<file path="src/rtl/mips_cpu_control_fsm.sv">
// Multi-cycle MIPS control unit: sequences fetch/decode/execute/memory/writeback
// and decodes datapath strobes from the registered state and instruction register.
// Ports:
//   clk, rst_n                 clock, asynchronous active-low reset
//   instr_word                 memory read data, captured into the IR in FETCH
//   mem_waitrequest            memory stall (1 = access not complete)
//   sig_branch                 ALU branch-taken flag, used in EXEC
//   opcode/alu_control/shamt/immediate, rs_addr/rt_addr/wr_addr   IR fields
//   reg_write_en, ir_write, pc_write, mem_read, mem_write, mem_addr_sel   strobes
//   pc_src                     00 PC+4, 01 branch, 10 jump, 11 rs register
//   active, state              run indicator and current state code
module mips_cpu_control_fsm (
  input  logic        clk,
  input  logic        rst_n,
  input  logic [31:0] instr_word,
  input  logic        mem_waitrequest,
  input  logic        sig_branch,
  output logic [5:0]  opcode,
  output logic [5:0]  alu_control,
  output logic [4:0]  shamt,
  output logic [15:0] immediate,
  output logic [4:0]  rs_addr,
  output logic [4:0]  rt_addr,
  output logic [4:0]  wr_addr,
  output logic        reg_write_en,
  output logic        ir_write,
  output logic        pc_write,
  output logic        mem_read,
  output logic        mem_write,
  output logic        mem_addr_sel,
  output logic [1:0]  pc_src,
  output logic        active,
  output logic [2:0]  state
);

  localparam int unsigned INSTR_W = 32;
  localparam int unsigned OP_W    = 6;
  localparam int unsigned REG_W   = 5;

  typedef enum logic [2:0] {
    S_IDLE   = 3'd0,
    S_FETCH  = 3'd1,
    S_DECODE = 3'd2,
    S_EXEC   = 3'd3,
    S_MEM    = 3'd4,
    S_WB     = 3'd5,
    S_HALT   = 3'd6
  } state_t;

  localparam logic [1:0] PC_SRC_SEQ = 2'b00;
  localparam logic [1:0] PC_SRC_BR  = 2'b01;
  localparam logic [1:0] PC_SRC_J   = 2'b10;
  localparam logic [1:0] PC_SRC_RS  = 2'b11;

  state_t             r_state;
  state_t             w_state_nxt;
  logic [INSTR_W-1:0] r_ir;

  logic [OP_W-1:0]    w_op;
  logic [OP_W-1:0]    w_funct;
  logic               w_rtype;
  logic               w_r_alu;
  logic               w_i_alu;
  logic               w_lw;
  logic               w_sw;
  logic               w_branch;
  logic               w_jump;
  logic               w_jr;

  // State register and instruction register; IR loads only on the fetch handshake.
  always_ff @(posedge clk or negedge rst_n) begin
    if (!rst_n) begin
      r_state <= S_IDLE;
      r_ir    <= '0;
    end else begin
      r_state <= w_state_nxt;
      if (ir_write) begin
        r_ir <= instr_word;
      end
    end
  end

  // IR field breakout to the ALU and register file.
  assign w_op        = r_ir[31:26];
  assign w_funct     = r_ir[5:0];
  assign opcode      = w_op;
  assign alu_control = w_funct;
  assign shamt       = r_ir[10:6];
  assign immediate   = r_ir[15:0];
  assign rs_addr     = r_ir[25:21];
  assign rt_addr     = r_ir[20:16];
  assign w_rtype     = (w_op == OP_W'(0));
  assign wr_addr     = w_rtype ? r_ir[15:11] : r_ir[20:16];
  assign state       = r_state;

  // Instruction class decode from the registered IR.
  always_comb begin
    w_r_alu  = 1'b0;
    w_i_alu  = 1'b0;
    w_lw     = 1'b0;
    w_sw     = 1'b0;
    w_branch = 1'b0;
    w_jump   = 1'b0;
    w_jr     = 1'b0;
    if (w_rtype) begin
      case (w_funct)
        6'h21, 6'h23, 6'h24, 6'h25, 6'h26,
        6'h02, 6'h03, 6'h00, 6'h2B: w_r_alu = 1'b1;
        6'h08:                      w_jr    = 1'b1;
        default:                    ;
      endcase
    end else begin
      case (w_op)
        6'h09, 6'h0A, 6'h0B, 6'h0C,
        6'h0D, 6'h0E, 6'h0F: w_i_alu  = 1'b1;
        6'h23:               w_lw     = 1'b1;
        6'h2B:               w_sw     = 1'b1;
        6'h04, 6'h05:        w_branch = 1'b1;
        6'h02:               w_jump   = 1'b1;
        default:             ;
      endcase
    end
  end

  // Next-state and strobe decode; strobes depend only on registered state/IR
  // plus the memory stall and branch flag.
  always_comb begin
    w_state_nxt  = r_state;
    reg_write_en = 1'b0;
    ir_write     = 1'b0;
    pc_write     = 1'b0;
    mem_read     = 1'b0;
    mem_write    = 1'b0;
    mem_addr_sel = 1'b0;
    pc_src       = PC_SRC_SEQ;
    active       = 1'b0;
    case (r_state)
      S_IDLE: begin
        w_state_nxt = S_FETCH;
      end
      S_FETCH: begin
        active   = 1'b1;
        mem_read = 1'b1;
        if (!mem_waitrequest) begin
          ir_write    = 1'b1;
          pc_write    = 1'b1;
          pc_src      = PC_SRC_SEQ;
          w_state_nxt = S_DECODE;
        end
      end
      S_DECODE: begin
        active      = 1'b1;
        w_state_nxt = S_EXEC;
      end
      S_EXEC: begin
        active      = 1'b1;
        w_state_nxt = S_FETCH;
        if (w_r_alu || w_i_alu) begin
          w_state_nxt = S_WB;
        end else if (w_lw || w_sw) begin
          w_state_nxt = S_MEM;
        end else if (w_branch) begin
          pc_write = sig_branch;
          pc_src   = sig_branch ? PC_SRC_BR : PC_SRC_SEQ;
        end else if (w_jump) begin
          pc_write = 1'b1;
          pc_src   = PC_SRC_J;
        end else if (w_jr) begin
          // jr $0 is the halt convention: stop without redirecting the PC.
          if (rs_addr == REG_W'(0)) begin
            w_state_nxt = S_HALT;
          end else begin
            pc_write = 1'b1;
            pc_src   = PC_SRC_RS;
          end
        end
      end
      S_MEM: begin
        active       = 1'b1;
        mem_addr_sel = 1'b1;
        mem_read     = w_lw;
        mem_write    = w_sw;
        if (!mem_waitrequest) begin
          w_state_nxt = w_lw ? S_WB : S_FETCH;
        end
      end
      S_WB: begin
        active       = 1'b1;
        reg_write_en = (wr_addr != REG_W'(0));
        w_state_nxt  = S_FETCH;
      end
      S_HALT: begin
        w_state_nxt = S_HALT;
      end
      default: begin
        w_state_nxt = S_IDLE;
      end
    endcase
  end

endmodule

</file>
<file path="config.mk">
export PLATFORM = asap7
export DESIGN_NAME = mips_cpu_control_fsm
export DESIGN_NICKNAME = d
export VERILOG_FILES = /design/src/rtl/mips_cpu_control_fsm.sv
export SDC_FILE = /design/constraint.sdc
export NUM_CORES = 1
export LEC_CHECK = 0
export ABC_AREA = 1
export ABC_CLOCK_PERIOD_IN_PS = 290
export BUFFER_PORTS_ARGS = -buffer_cell BUFx4_ASAP7_75t_R
export CAP_MARGIN = 10
export CORE_ASPECT_RATIO = 1.5
export CORE_MARGIN = 1.2
export CORE_UTILIZATION = 51
export CORNER = TC
export CTS_BUF_LIST = BUFx16f_ASAP7_75t_R
export CTS_CLUSTER_SIZE = 12
export DETAILED_ROUTE_END_ITERATION = 7
export GPL_TIMING_DRIVEN = 1
export PLACE_DENSITY_LB_ADDON = 0.2
export SLEW_MARGIN = 20
export SYNTH_ARGS = -nofsm -noshare
export SYNTH_HDL_FRONTEND = slang
export SYNTH_SLANG_ARGS = --single-unit
</file>
<file path="constraint.sdc">
# times in ps, capacitances in fF
create_clock -name clk -period 290 [get_ports clk]
set_input_delay 29 -clock clk [delete_from_list [all_inputs] [get_ports clk]]
set_output_delay 29 -clock clk [all_outputs]
set_load 2 [all_outputs]
</file>
; ---- After elaboration in Yosys (flattened, before gate mapping)
; Index checks and enable logic that the tools add are counted.
[classes]
n_reduce_logical = 13
muxes = 47
eq_ne = 29
[op_table]
columns = cell, n
row1 = $eq 6x4->1 const B, 8
row2 = $eq 6x6->1 const B, 8
row3 = $mux 1, 27
row4 = $mux 3, 9
row5 = $eq 6x2->1 const B, 3
row6 = $pmux 3 s6, 1
row7 = $mux 2, 7
row8 = $eq 6x3->1 const B, 2
row9 = $logic_not 6->1, 2
row10 = $eq 3x3->1 const B, 3
row11 = $reduce_or 9->1, 1
row12 = $reduce_or 7->1, 1
row13 = $eq 3x2->1 const B, 2
row14 = $logic_not 5->1, 1
row15 = $mux 5, 1
row16 = $reduce_bool 5->1, 1
row17 = $reduce_or 5->1, 1
row18 = $ne 2x2->1 const B, 2
row19 = $pmux 1 s2, 2
row20 = $reduce_or 2->1, 2
row21 = $eq 3x1->1 const B, 1
row22 = $logic_not 3->1, 1
row23 = $logic_or 1x1->1, 2
row24 = $reduce_and 2->1, 1
[totals]
ff_bits = 35
output_inout_bits = 60
word_cells = 91

; ---- Longest topological paths before layout
; Gate-level depths: netlist of the first run.
[logic_depth]
depth_word = 9
ltp_mapped = 9
ltp_nobuf = 9

; ---- Least setup slack after synthesis of the first run
; No wires, ideal clock.
[synth_timing]
path_type = reg-to-output
startpoint = reg r_ir[31]
endpoint = out reg_write_en
n_path_buf = 2
arrival_time_ps = 243.1
path_slack_ps = 17.9
stages_incl_launch_ff = 10
cell_sequence = DFFASRHQNx1 NAND2x2 NOR2x2 NAND2x2 BUFx12f NOR2x1 AO21x1 BUFx6f NOR3x2 AOI21x1
[synth_between]
elab_chain_cells = 4
[synth_lines]
columns = element, line_no
row1 = "start, declared", 57  ; logic [INSTR_W-1:0] r_ir;
row2 = "start signal, assigned", 78  ; r_ir <= instr_word;
row3 = $logic_not 6->1, 92  ; assign w_rtype = (w_op == OP_W'(0));
row4 = $mux 5, 93  ; assign wr_addr = w_rtype ? r_ir[15:11] : r_ir[20:16];
row5 = via wr_addr[4], 24  ; output logic [4:0] wr_addr,
row6 = $reduce_bool 5->1, 189  ; reg_write_en = (wr_addr != REG_W'(0));
row7 = $mux 1, 137  ; case (r_state)
row8 = "end, declared", 25  ; output logic reg_write_en,
; The timed path passes the listed nets, and every way through them passes these cells.

; ---- Worst setup path after layout of the first run
[layout_timing]
startpoint = reg r_ir[30]
endpoint = out pc_write
[layout_between]
elab_chain_cells = 8
[layout_lines]
columns = element, line_no
row1 = $eq 6x2->1 (tied with other cells), 113  ; case (w_op)
row2 = $mux 1 (tied with other cells), 113
row3 = $mux 1 (on tied branches), "105, 113, 168"
row4 = $mux 1 (on tied branches), "165, 105"
row5 = $mux 1, 162  ; end else if (w_branch) begin
row6 = $mux 1, 160  ; end else if (w_lw || w_sw) begin
row7 = $mux 1 (*), 158  ; if (w_r_alu || w_i_alu) begin
row8 = $pmux 1 s2 (*), 137
row9 = "end, declared", 27  ; output logic pc_write,
; Every way passes the cells marked *; elsewhere a longest branch is shown, timed or not.

==> flow_metrics.py, run 1 <==
metrics = {
    "synth": {
        "syn-mean-instance-area_sq_um": 0.129,
        "synth_seq_cells": 35,
        "netlist_area_sq_um": 32.3,
        "ys_types": 27,
        "ys_seq_area_share_pct": 41.1,
        "yosysWarnings": 1,
        "netlist_instances": 250,
    },
    "sta": {
        "slew_headroom_pct": 69.0,
        "finalWorstSetupSlack_ps": -21.9,
        "rsz0062_at_grt": "true",
        "slew_violations": 0,
        "setup_viol": 4,
        "final.period_utilization_pct": 108,
        "fmax_mhz": 3210,
        "clock_skew_ps": 2.28,
        "hold_viol": 0,
        "worst_pin_slew_ps": 99.3,
        "layout_min_cycle_time_ps": 312,
    },
    "critical_path": {
        "cpLargestDelayFamily": "simple AND/OR/NAND/NOR gates",
        "critPathLaunch": "r_ir[30]",
        "slowest_stage": "DFFASRHQNx1",
        "cp-end-kind": "output pin",
        "cp.depth": 9,
        "crit_fanout": 6,
        "crit_buf_inv": 2,
        "rr_endpoint": "state[0]",
        "cp.required_ps": 261,
        "rr_worst_depth": 10,
        "r2r_start": "r_ir[30]",
        "crit_type": "flip-flop to output pin",
        "path_cells": "NAND2x2, NOR2x2, NAND2x2, BUFx6f, NOR2x2, AO21x1, OAI21x1, OAI21x1, BUFx4f",
        "slowest_delay_ps": 68,
        "endpoint": "pc_write",
        "cp_data_arrival_time_ps": 283,
        "rrSetupSlack_ps": 27,
        "cp-start-kind": "flip-flop",
    },
    "route": {
        "wl_m2_um": 229,
        "routed_wl_um": 723,
        "vias_per_cell": 5.45,
        "drt-initial-drc-count": 34,
        "vias": 2539,
        "wl_per_cell_um": 1.55,
        "m4WireLength_um": 62,
        "postRouteAntennaNets": 0,
        "drt_first_pass_iters": 3,
        "wl_m3_um": 375,
        "drc": 0,
    },
    "status": {
        "status": "finished with violations",
        "violations": "setup timing",
    },
    "cts": {
        "cts-htree-levels": 2,
        "cts_max_path_buffers": 2,
        "worstSkewPairLatency_ps": 40,
        "cts.sinks": 35,
        "cts_tree": "built",
        "cts-root-buf": "BUFx16f",
        "path_clk_slew_ps": 10,
        "cts_hold_buffers": 0,
        "cts_buffers": 5,
    },
    "place": {
        "gp_congestion": 0.529,
        "port_buffers": 95,
        "post-place-ws_ps": 1.55,
        "dp_hpwl_um": 569,
    },
    "floorplan": {
        "start_util_pct": 53.1,
        "die_w_um": 8.89,
        "fp.coreArea_sq_um": 60.7,
        "fp-row-count": 35,
        "die_h_um": 12.1,
        "ios": 96,
        "die_area_sq_um": 108,
    },
    "global_route": {
        "grtUsageTotal_pct": 8.40,
        "grt_pass1_wl_um": 1160,
        "grt_start_max_net_pins": 36,
        "grt_overflow": 0,
        "grt_pass1_vias": 2572,
    },
    "run": {
        "cap_violations": 0,
    },
    "worst_hold_path": {
        "hold_class": "primary input to async pin",
    },
    "final_layout": {
        "final_nets": 431,
        "final_util_pct": 79.8,
        "antenna_cells": 0,
        "drive_gt1_share_pct": 43.4,
        "syn_to_final_growth_pct": 50.1,
    },
    "pwr": {
        "ir_worst_vdd_mv": 6.31,
        "p_leak_nw": 39.9,
        "power_density_nw_per_um2": 27000,
    },
}
-- what timing repair did --
item	CTS	global route
cloned	0	0
setup buffers	14	7
pin swaps	13	9
gates resized for setup	12	10
endpoints found under the setup margin	11	11
-- per-stage QoR --
stage          hold WS (ps)  TNS (ps)  cell area [sq um]  total power [mW]  std cells
2_1_floorplan          7.84         0               33.8             0.843        284
3_3_place_gp           48.3         0               44.0              1.05        437
3_5_place_dp           48.7         0               44.0              1.06        437
4_1_cts                5.76     -76.0               47.5              1.29        459
5_1_grt                1.07      -135               48.4              1.36        466
6_report              0.119     -72.6               48.4              1.31        466
-- report_power, final --
part           switching (mW)  total [mW]  internal, mW
combinational           0.385       0.808         0.423
clock                  0.0642       0.187         0.123
sequential             0.0690       0.312         0.243
-- routing by layer --
metal,global-route usage [%],part of all wire (%)
M2,14.9,32
M3,18.2,52
M4,3.61,8.6
M5,4.26,7.7
M6,0,0
M7,0,0
-- worst min path at each step --
stage,startpoint,slack [ps],to
2_1_floorplan,rst_n,8,r_ir[0]
3_3_place_gp,rst_n,48,r_ir[24]
3_5_place_dp,rst_n,49,r_ir[24]
4_1_cts,rst_n,6,r_ir[24]
5_1_grt,rst_n,1,r_ir[24]
6_report,rst_n,0.1,r_ir[24]
-- cells by family (layout without fill, tap and decap cells) --
| group | Yosys count | after routing | synth area share, % |
|---|---|---|---|
| other | 1 | 35 | 0.136 |
| buffers and inverters | 67 | 179 | 14.5 |
| AOI/OAI and AO/OA | 59 | 59 | 17.8 |
| and+or+nand+nor | 88 | 88 | 26.4 |
| DFF | 35 | 35 | 41.1 |
-- final cells by class --
type,instances,area (sq um)
flip-flops and latches,35,13.3
inverters,43,2.03
clock buffers,5,1.60
fillers,303,12.3
well taps,70,2.04
clock inverters,3,0.233
tie cells,35,1.53
repair buffers,128,13.1
multi-input cells,147,14.6
-- state kept, by name, indices dropped and copies added (netlist names) --
register and cells:
r_ir 32, state 3
-- synth_stat cells (all sizes together) --
master / n / area (sq um)
OA21: 1 / 0.102
NAND3: 1 / 0.160
OAI21: 8 / 0.933
AND4: 1 / 0.102
AND3: 7 / 0.612
AO21: 44 / 3.95
NOR2: 54 / 4.96
DFFASRHQN: 35 / 13.3
AOI21: 5 / 0.583
NAND2: 15 / 1.55
TIEHI: 1 / 0.0437
INV: 43 / 1.98
OR3: 3 / 0.262
AOI211: 1 / 0.175
NOR3: 2 / 0.452
AND2: 5 / 0.437
BUF: 24 / 2.70
-- cell usage in the layout (no fill, tap or decap), drive strengths merged --
master and instances:
AOI211 1, AO21 44, OR3 3, AOI21 5
NOR3 2, AND3 7, INV 46, NOR2 54
OAI21 8, DFFASRHQN 35, AND4 1, OA21 1
NAND2 15, BUF 133, AND2 5, NAND3 1
TIEHI 35
Power figures use the tool's default switching activity.
==> run 2: changes to the inputs <==
--- a/config.mk
+++ b/config.mk
@@ -17,7 +17,7 @@
 export CTS_CLUSTER_SIZE = 12
 export DETAILED_ROUTE_END_ITERATION = 7
 export GPL_TIMING_DRIVEN = 1
-export PLACE_DENSITY_LB_ADDON = 0.2
+export PLACE_DENSITY_LB_ADDON = 0.3
 export SLEW_MARGIN = 20
 export SYNTH_ARGS = -nofsm -noshare
 export SYNTH_HDL_FRONTEND = slang
==> run 2 against run 1 <==
The run still ends with setup timing unresolved. Total power rose by 0.35%. Clock power about the same. Core utilization down 0.50 points. Setup slack better by 2.8 ps. Die area is the same. First-iteration DRC count up 26%. Register-to-register slack about the same. Clock-buffer cell count is the same. Worst hold slack improved by 2.6 ps. Global-route usage barely moved. Sequential share of layout area is 0.17 points higher. Maximum frequency rose by 0.90%. Largest cell class unchanged.
==> flow_metrics.py, run 2 (synthesis gave the netlist of run 1 again) <==
metrics = {
    "route": {
        "vias": 2533,
        "routed_wl_um": 738,
        "wl_m2_um": 225,
        "m4WireLength_um": 64,
        "drc": 0,
        "wl_per_cell_um": 1.59,
        "drt_first_pass_iters": 3,
        "drt-initial-drc-count": 43,
        "postRouteAntennaNets": 0,
        "wl_m3_um": 387,
        "vias_per_cell": 5.46,
    },
    "floorplan": {
        "die_h_um": 12.1,
        "die_area_sq_um": 108,
        "fp-row-count": 35,
        "die_w_um": 8.89,
        "start_util_pct": 53.1,
        "fp.coreArea_sq_um": 60.7,
        "ios": 96,
    },
    "sta": {
        "slew_violations": 0,
        "setup_viol": 5,
        "fin_tns_setup_ps": -71.2,
        "fmax_mhz": 3230,
        "layout_min_cycle_time_ps": 309,
        "worst_pin_slew_ps": 92.6,
        "finalWorstSetupSlack_ps": -19.1,
        "final.period_utilization_pct": 107,
        "hold_viol": 0,
        "clock_skew_ps": 2.18,
        "slew_headroom_pct": 71.1,
        "rsz0062_at_grt": "true",
    },
    "global_route": {
        "grt_pass1_vias": 2570,
        "grt_overflow": 0,
        "grtUsageTotal_pct": 8.41,
        "grt_start_max_net_pins": 36,
        "grt_pass1_wl_um": 1160,
    },
    "place": {
        "port_buffers": 95,
        "place_area_sq_um": 44.0,
        "gp_congestion": 0.502,
        "post-place-ws_ps": 4.67,
        "dp_hpwl_um": 582,
    },
    "critical_path": {
        "cp.required_ps": 261,
        "cpLargestDelayFamily": "simple AND/OR/NAND/NOR gates",
        "r2r_start": "r_ir[28]",
        "crit_fanout": 6,
        "critPathLaunch": "r_ir[28]",
        "rrSetupSlack_ps": 27,
        "crit_buf_inv": 1,
        "rr_endpoint": "state[0]",
        "path_cells": "NAND2x2, NOR2x2, NAND2x2, NOR2x2, AO21x1, OAI21x1, OAI21x1, BUFx4f",
        "cp-end-kind": "output pin",
        "rr_worst_depth": 9,
        "endpoint": "pc_write",
        "slowest_stage": "DFFASRHQNx1",
        "cp-start-kind": "flip-flop",
        "cp.depth": 8,
        "slowest_delay_ps": 68,
        "crit_type": "flip-flop to output pin",
        "cp_data_arrival_time_ps": 280,
    },
    "run": {
        "cap_violations": 0,
    },
    "cts": {
        "cts_tree": "built",
        "cts_max_path_buffers": 2,
        "cts-root-buf": "BUFx16f",
        "path_clk_slew_ps": 11,
        "worstSkewPairLatency_ps": 40,
        "cts-htree-levels": 2,
        "cts.sinks": 35,
        "cts_buffers": 5,
    },
    "final_layout": {
        "final_nets": 429,
        "regMostFlops": "r_ir",
        "most-common-layout-cells": "BUFx4 (85), NOR2x1 (50), INVx1 (37), DFFASRHQNx1 (35), TIEHIx1 (35)",
        "final_cell_area_sq_um": 48.1,
        "largest_register_ffs": 32,
        "antenna_cells": 0,
        "n_fill_cell": 303,
        "syn_to_final_growth_pct": 49.2,
        "drive_gt1_share_pct": 42.4,
        "layout_commonest_cell": "BUFx4",
    },
    "status": {
        "status": "finished with violations",
        "violations": "setup timing",
    },
    "worst_hold_path": {
        "hold_class": "primary input to async pin",
    },
    "pwr": {
        "p_leak_nw": 38.7,
        "power_density_nw_per_um2": 27300,
        "ir_worst_vdd_mv": 6.11,
    },
}
==> run 2: changes by cell type in the layout (fill, tap and decap cells not counted), sizes merged <==
| cell | previous run | this run |
|---|---|---|
| NAND2 | 15 | 16 |
| BUF | 133 | 130 |
==> run 2: layer usage <==
metal	up-vias	global-route usage (%)	part of all wire, %
M3	153	18.2	52
M5	0	4.53	8.4
M7	-	0	0
M1	1007	-	-
M2	1316	15.3	30
M4	57	2.96	8.7
M6	0	0	0
==> run 2: cell type report <==
type	instances	area (sq um)	share of cell area [%]
multi-input cells	148	14.7	30.5
flip-flops and latches	35	13.3	27.6
repair buffers	125	12.8	26.6
well taps	70	2.04	4.24
inverters	43	2.01	4.18
clock buffers	5	1.60	3.33
tie cells	35	1.53	3.18
clock inverters	3	0.190	0.394
==> run 2: worst register-to-register path, stage by stage (launching register included) <==
cell and delay, ps:
DFFASRHQNx1 68, NAND2x2 25, NOR2x2 20, NAND2x2 29, NOR2x2 20, BUFx6f 20
BUFx3 18, NAND2x1 12, AOI21x1 15, OAI21x1 15
==> run 2: per-stage QoR <==
| stage | power (mW) | hold WS (ps) | instances | utilization (%) |
|---|---|---|---|---|
| 2_1_floorplan | 0.843 | 7.84 | 284 | - |
| 3_3_place_gp | 1.05 | 48.4 | 438 | 72.4 |
| 3_5_place_dp | 1.06 | 48.3 | 438 | 72.4 |
| 4_1_cts | 1.28 | 5.63 | 455 | 77.6 |
| 5_1_grt | 1.36 | 1.54 | 464 | 79.3 |
| 6_report | 1.31 | 2.67 | 464 | 79.3 |
==> run 2: power breakdown <==
group,total (mW),switching (mW),leakage (nW),internal (mW)
logic,0.815,0.390,30.0,0.424
registers,0.313,0.0698,5.98,0.243
clock network,0.184,0.0622,2.74,0.122
total,1.31,0.522,38.7,0.790
==> run 2: worst min path at each step <==
| stage | start | endpoint | slack [ps] | cells after the start |
|---|---|---|---|---|
| finish | rst_n | r_ir[14] | 3 | 1 |
| global route | rst_n | r_ir[19] | 2 | 1 |
| CTS | rst_n | r_ir[14] | 6 | 1 |
| detailed placement | rst_n | r_ir[14] | 48 | 1 |
| global placement | rst_n | r_ir[14] | 48 | 1 |
| floorplan | rst_n | r_ir[0] | 8 | 0 |
==> run 2: timing repair <==
item	in CTS	in global routing
hold buffers	0	0
setup endpoints to repair	11	11
gates resized for setup	17	7
cloned	1	0
setup buffers	8	9
pin swaps	8	5
==> run 3: changes to the inputs <==
--- a/config.mk
+++ b/config.mk
@@ -5,13 +5,13 @@
 export SDC_FILE = /design/constraint.sdc
 export NUM_CORES = 1
 export LEC_CHECK = 0
-export ABC_AREA = 1
+export ABC_AREA = 0
 export ABC_CLOCK_PERIOD_IN_PS = 290
 export BUFFER_PORTS_ARGS = -buffer_cell BUFx4_ASAP7_75t_R
 export CAP_MARGIN = 10
 export CORE_ASPECT_RATIO = 1.5
 export CORE_MARGIN = 1.2
-export CORE_UTILIZATION = 51
+export CORE_UTILIZATION = 44
 export CORNER = TC
 export CTS_BUF_LIST = BUFx16f_ASAP7_75t_R
 export CTS_CLUSTER_SIZE = 12
==> run 3 against run 2 <==
The run still ends with setup timing unresolved. Largest power group unchanged. Die area grew 3.5%. Wire length shrank 1.9%. Clock-buffer cell count is the same. Critical path depth shrank 2. Synthesized cell count shrank 11%. Setup slack gained 7.9 ps. Core utilization shrank 7.9 points. Clock skew grew 0.26 ps. Highest routed layer unchanged. Sequential power is essentially flat. Sequential cell count is the same. First-iteration DRC count shrank 28%.
==> flow_metrics.py, run 3 <==
metrics = {
    "status": {
        "status": "finished with violations",
        "violations": "setup timing",
    },
    "synth": {
        "ys_seq_area_share_pct": 45.6,
        "synth_top_area_cell": "DFFASRHQNx1",
        "synth_seq_cells": 35,
        "yosysWarnings": 1,
        "netlist_area_sq_um": 29.1,
        "ys.flop_type": "DFFASRHQNx1",
        "synth_area_leaders": "DFFASRHQNx1 (46%), AO21x1 (11%), NOR2x1 (9.9%)",
        "synthTopCellsByCount": "AO21x1 (38), DFFASRHQNx1 (35), INVx1 (34), NOR2x1 (33), BUFx2 (14)",
        "synth_top_area_share_pct": 45.6,
        "netlist_instances": 222,
        "synth_most_common_cell": "AO21x1",
        "syn-mean-instance-area_sq_um": 0.131,
        "ys_types": 27,
        "synth-async-reset-ratio_pct": 100,
    },
    "cts": {
        "cts.sinks": 35,
        "worstSkewPairLatency_ps": 40,
        "cts_buffers": 5,
        "cts-root-buf": "BUFx16f",
        "path_clk_slew_ps": 10,
        "cts_max_path_buffers": 2,
        "cts-htree-levels": 2,
        "cts_hold_buffers": 0,
        "cts_tree": "built",
    },
    "critical_path": {
        "critPathLaunch": "r_ir[26]",
        "slowest_delay_ps": 61,
        "cpLargestDelayFamily": "simple AND/OR/NAND/NOR gates",
        "crit_fanout": 7,
        "crit_type": "flip-flop to output pin",
        "slowest_stage": "DFFASRHQNx1",
        "cp-end-kind": "output pin",
        "r2r_start": "state[0]",
        "cp_data_arrival_time_ps": 272,
        "path_cells": "AND4x2, AND3x4, AND2x4, AOI21x1, OA211x2, BUFx6f",
        "cp-start-kind": "flip-flop",
        "crit_buf_inv": 1,
        "cp.required_ps": 261,
    },
    "final_layout": {
        "drive_gt1_share_pct": 42.3,
        "final_nets": 401,
        "antenna_cells": 0,
        "largest_register_ffs": 32,
        "final_util_pct": 71.3,
        "n_fill_cell": 385,
        "syn_to_final_growth_pct": 56.9,
        "layout_commonest_cell": "BUFx4",
        "regMostFlops": "r_ir",
        "most-common-layout-cells": "BUFx4 (89), AO21x1 (38), INVx1 (35), DFFASRHQNx1 (35), TIEHIx1 (35)",
        "fin_cells": 438,
    },
    "pwr": {
        "sw_frac_of_total_pct": 37.1,
        "p_comb_share_pct": 59.4,
        "p_leak_nw": 37.8,
        "seqPwrFrac_pct": 25.7,
        "power_density_nw_per_um2": 26600,
        "p_sw_mw": 0.450,
        "total_power_mw": 1.21,
        "ir_worst_vdd_mv": 5.66,
        "clkPwrFrac_pct": 14.9,
        "internal_power_mw": 0.763,
    },
    "run": {
        "cap_violations": 0,
    },
    "route": {
        "routed_wl_um": 724,
        "wl_per_cell_um": 1.65,
        "drt-initial-drc-count": 31,
        "drt_first_pass_iters": 3,
        "drc": 0,
        "vias": 2421,
        "m4WireLength_um": 60,
        "wl_m2_um": 229,
        "wl_m3_um": 379,
        "postRouteAntennaNets": 0,
        "vias_per_cell": 5.53,
    },
    "sta": {
        "layout_min_cycle_time_ps": 301,
        "worst_pin_slew_ps": 89.1,
        "setup_viol": 6,
        "finalWorstSetupSlack_ps": -11.2,
        "final.period_utilization_pct": 104,
        "hold_viol": 0,
        "rsz0062_at_grt": "true",
        "slew_violations": 0,
        "fmax_mhz": 3320,
        "clock_skew_ps": 2.43,
        "slew_headroom_pct": 72.2,
    },
    "worst_hold_path": {
        "hold_class": "primary input to async pin",
    },
    "global_route": {
        "grt_pass1_wl_um": 1140,
        "grt_overflow": 0,
        "grtUsageTotal_pct": 8.07,
        "grt_pass1_vias": 2452,
        "grt_start_max_net_pins": 36,
    },
    "place": {
        "gp_congestion": 0.524,
        "port_buffers": 95,
        "post-place-ws_ps": 14.2,
        "dp_hpwl_um": 565,
        "placed_cells": 415,
    },
    "floorplan": {
        "fp-row-count": 36,
        "ios": 96,
        "fp.coreArea_sq_um": 64.0,
        "die_h_um": 12.4,
        "die_area_sq_um": 112,
        "die_w_um": 9.04,
        "start_util_pct": 45.4,
    },
}
## run 3: final cells by class
cell class	instances	area [sq um]	area share, %
Sequential cell	35	13.3	29.1
Multi-Input combinational cell	129	12.8	27.9
Timing Repair Buffer	122	12.6	27.6
Tap cell	72	2.10	4.60
Inverter	37	1.66	3.64
Clock buffer	5	1.60	3.51
Tie cell	35	1.53	3.35
Clock inverter	3	0.160	0.351
## run 3: repair_timing
item,4_1_cts,5_1_grt
pin swaps,9,5
setup endpoints to repair,9,8
setup buffers,13,2
resized for setup,19,2
## run 3: worst paths after layout
path | endpoint | slack [ps] | depth (start not counted)
max in group asynchronous | r_ir[22] | 260 | 1
setup reg to reg | r_ir[8] | 49 | 6
min in group clk | r_ir[3] | 18 | 2
hold reg to reg | r_ir[7] | 77 | 2
hold / removal | r_ir[15] | 3 | 1
setup / recovery | pc_src[0] | -11 | 6
## run 3: through the flow
step | setup TNS [ps] | hold slack [ps] | instance area, sq um
2_1_floorplan | 0 | 7.84 | 30.6
3_3_place_gp | 0 | 48.9 | 41.8
3_5_place_dp | 0 | 48.7 | 41.8
4_1_cts | -43.1 | 5.92 | 45.3
5_1_grt | -82.1 | 2.58 | 45.7
6_report | -39.3 | 2.78 | 45.7
## run 3: power groups by stage
stage | Clock, mW | Combinational (mW) | Sequential (mW)
final | 0.181 | 0.720 | 0.311
after global routing | 0.186 | 0.751 | 0.317
after CTS | 0.182 | 0.716 | 0.312
after detailed placement | 0 | 0.659 | 0.321
after global placement | 0 | 0.652 | 0.320
after floorplan | 0 | 0.415 | 0.314
## run 3: logic make-up (layout without fill, tap and decap cells)
| logic type | after synthesis | in the layout | share of synthesized area, % |
|---|---|---|---|
| AND/OR/NAND/NOR | 75 | 75 | 24.6 |
| AO/OA/AOI/OAI | 54 | 54 | 17.8 |
| flip-flops | 35 | 35 | 45.6 |
| other | 1 | 35 | 0.150 |
| buffers and inverters | 57 | 167 | 11.8 |
## run 3: layer usage
metal	share of wire, %	track usage (%)	vias to the layer above
M7	0	0	-
M5	7.5	3.71	0
M2	32	14.6	1250
M4	8.3	3.24	56
M6	0	0	0
M3	52	17.8	155
M1	-	-	960
## run 3: worst reg2reg max path, stage by stage, from the launching register on
cell	delay (ps)
DFFASRHQNx1	63
INVx2	20
AND3x1	34
AND2x4	34
BUFx6f	37
NOR2x1	22
AO21x1	23
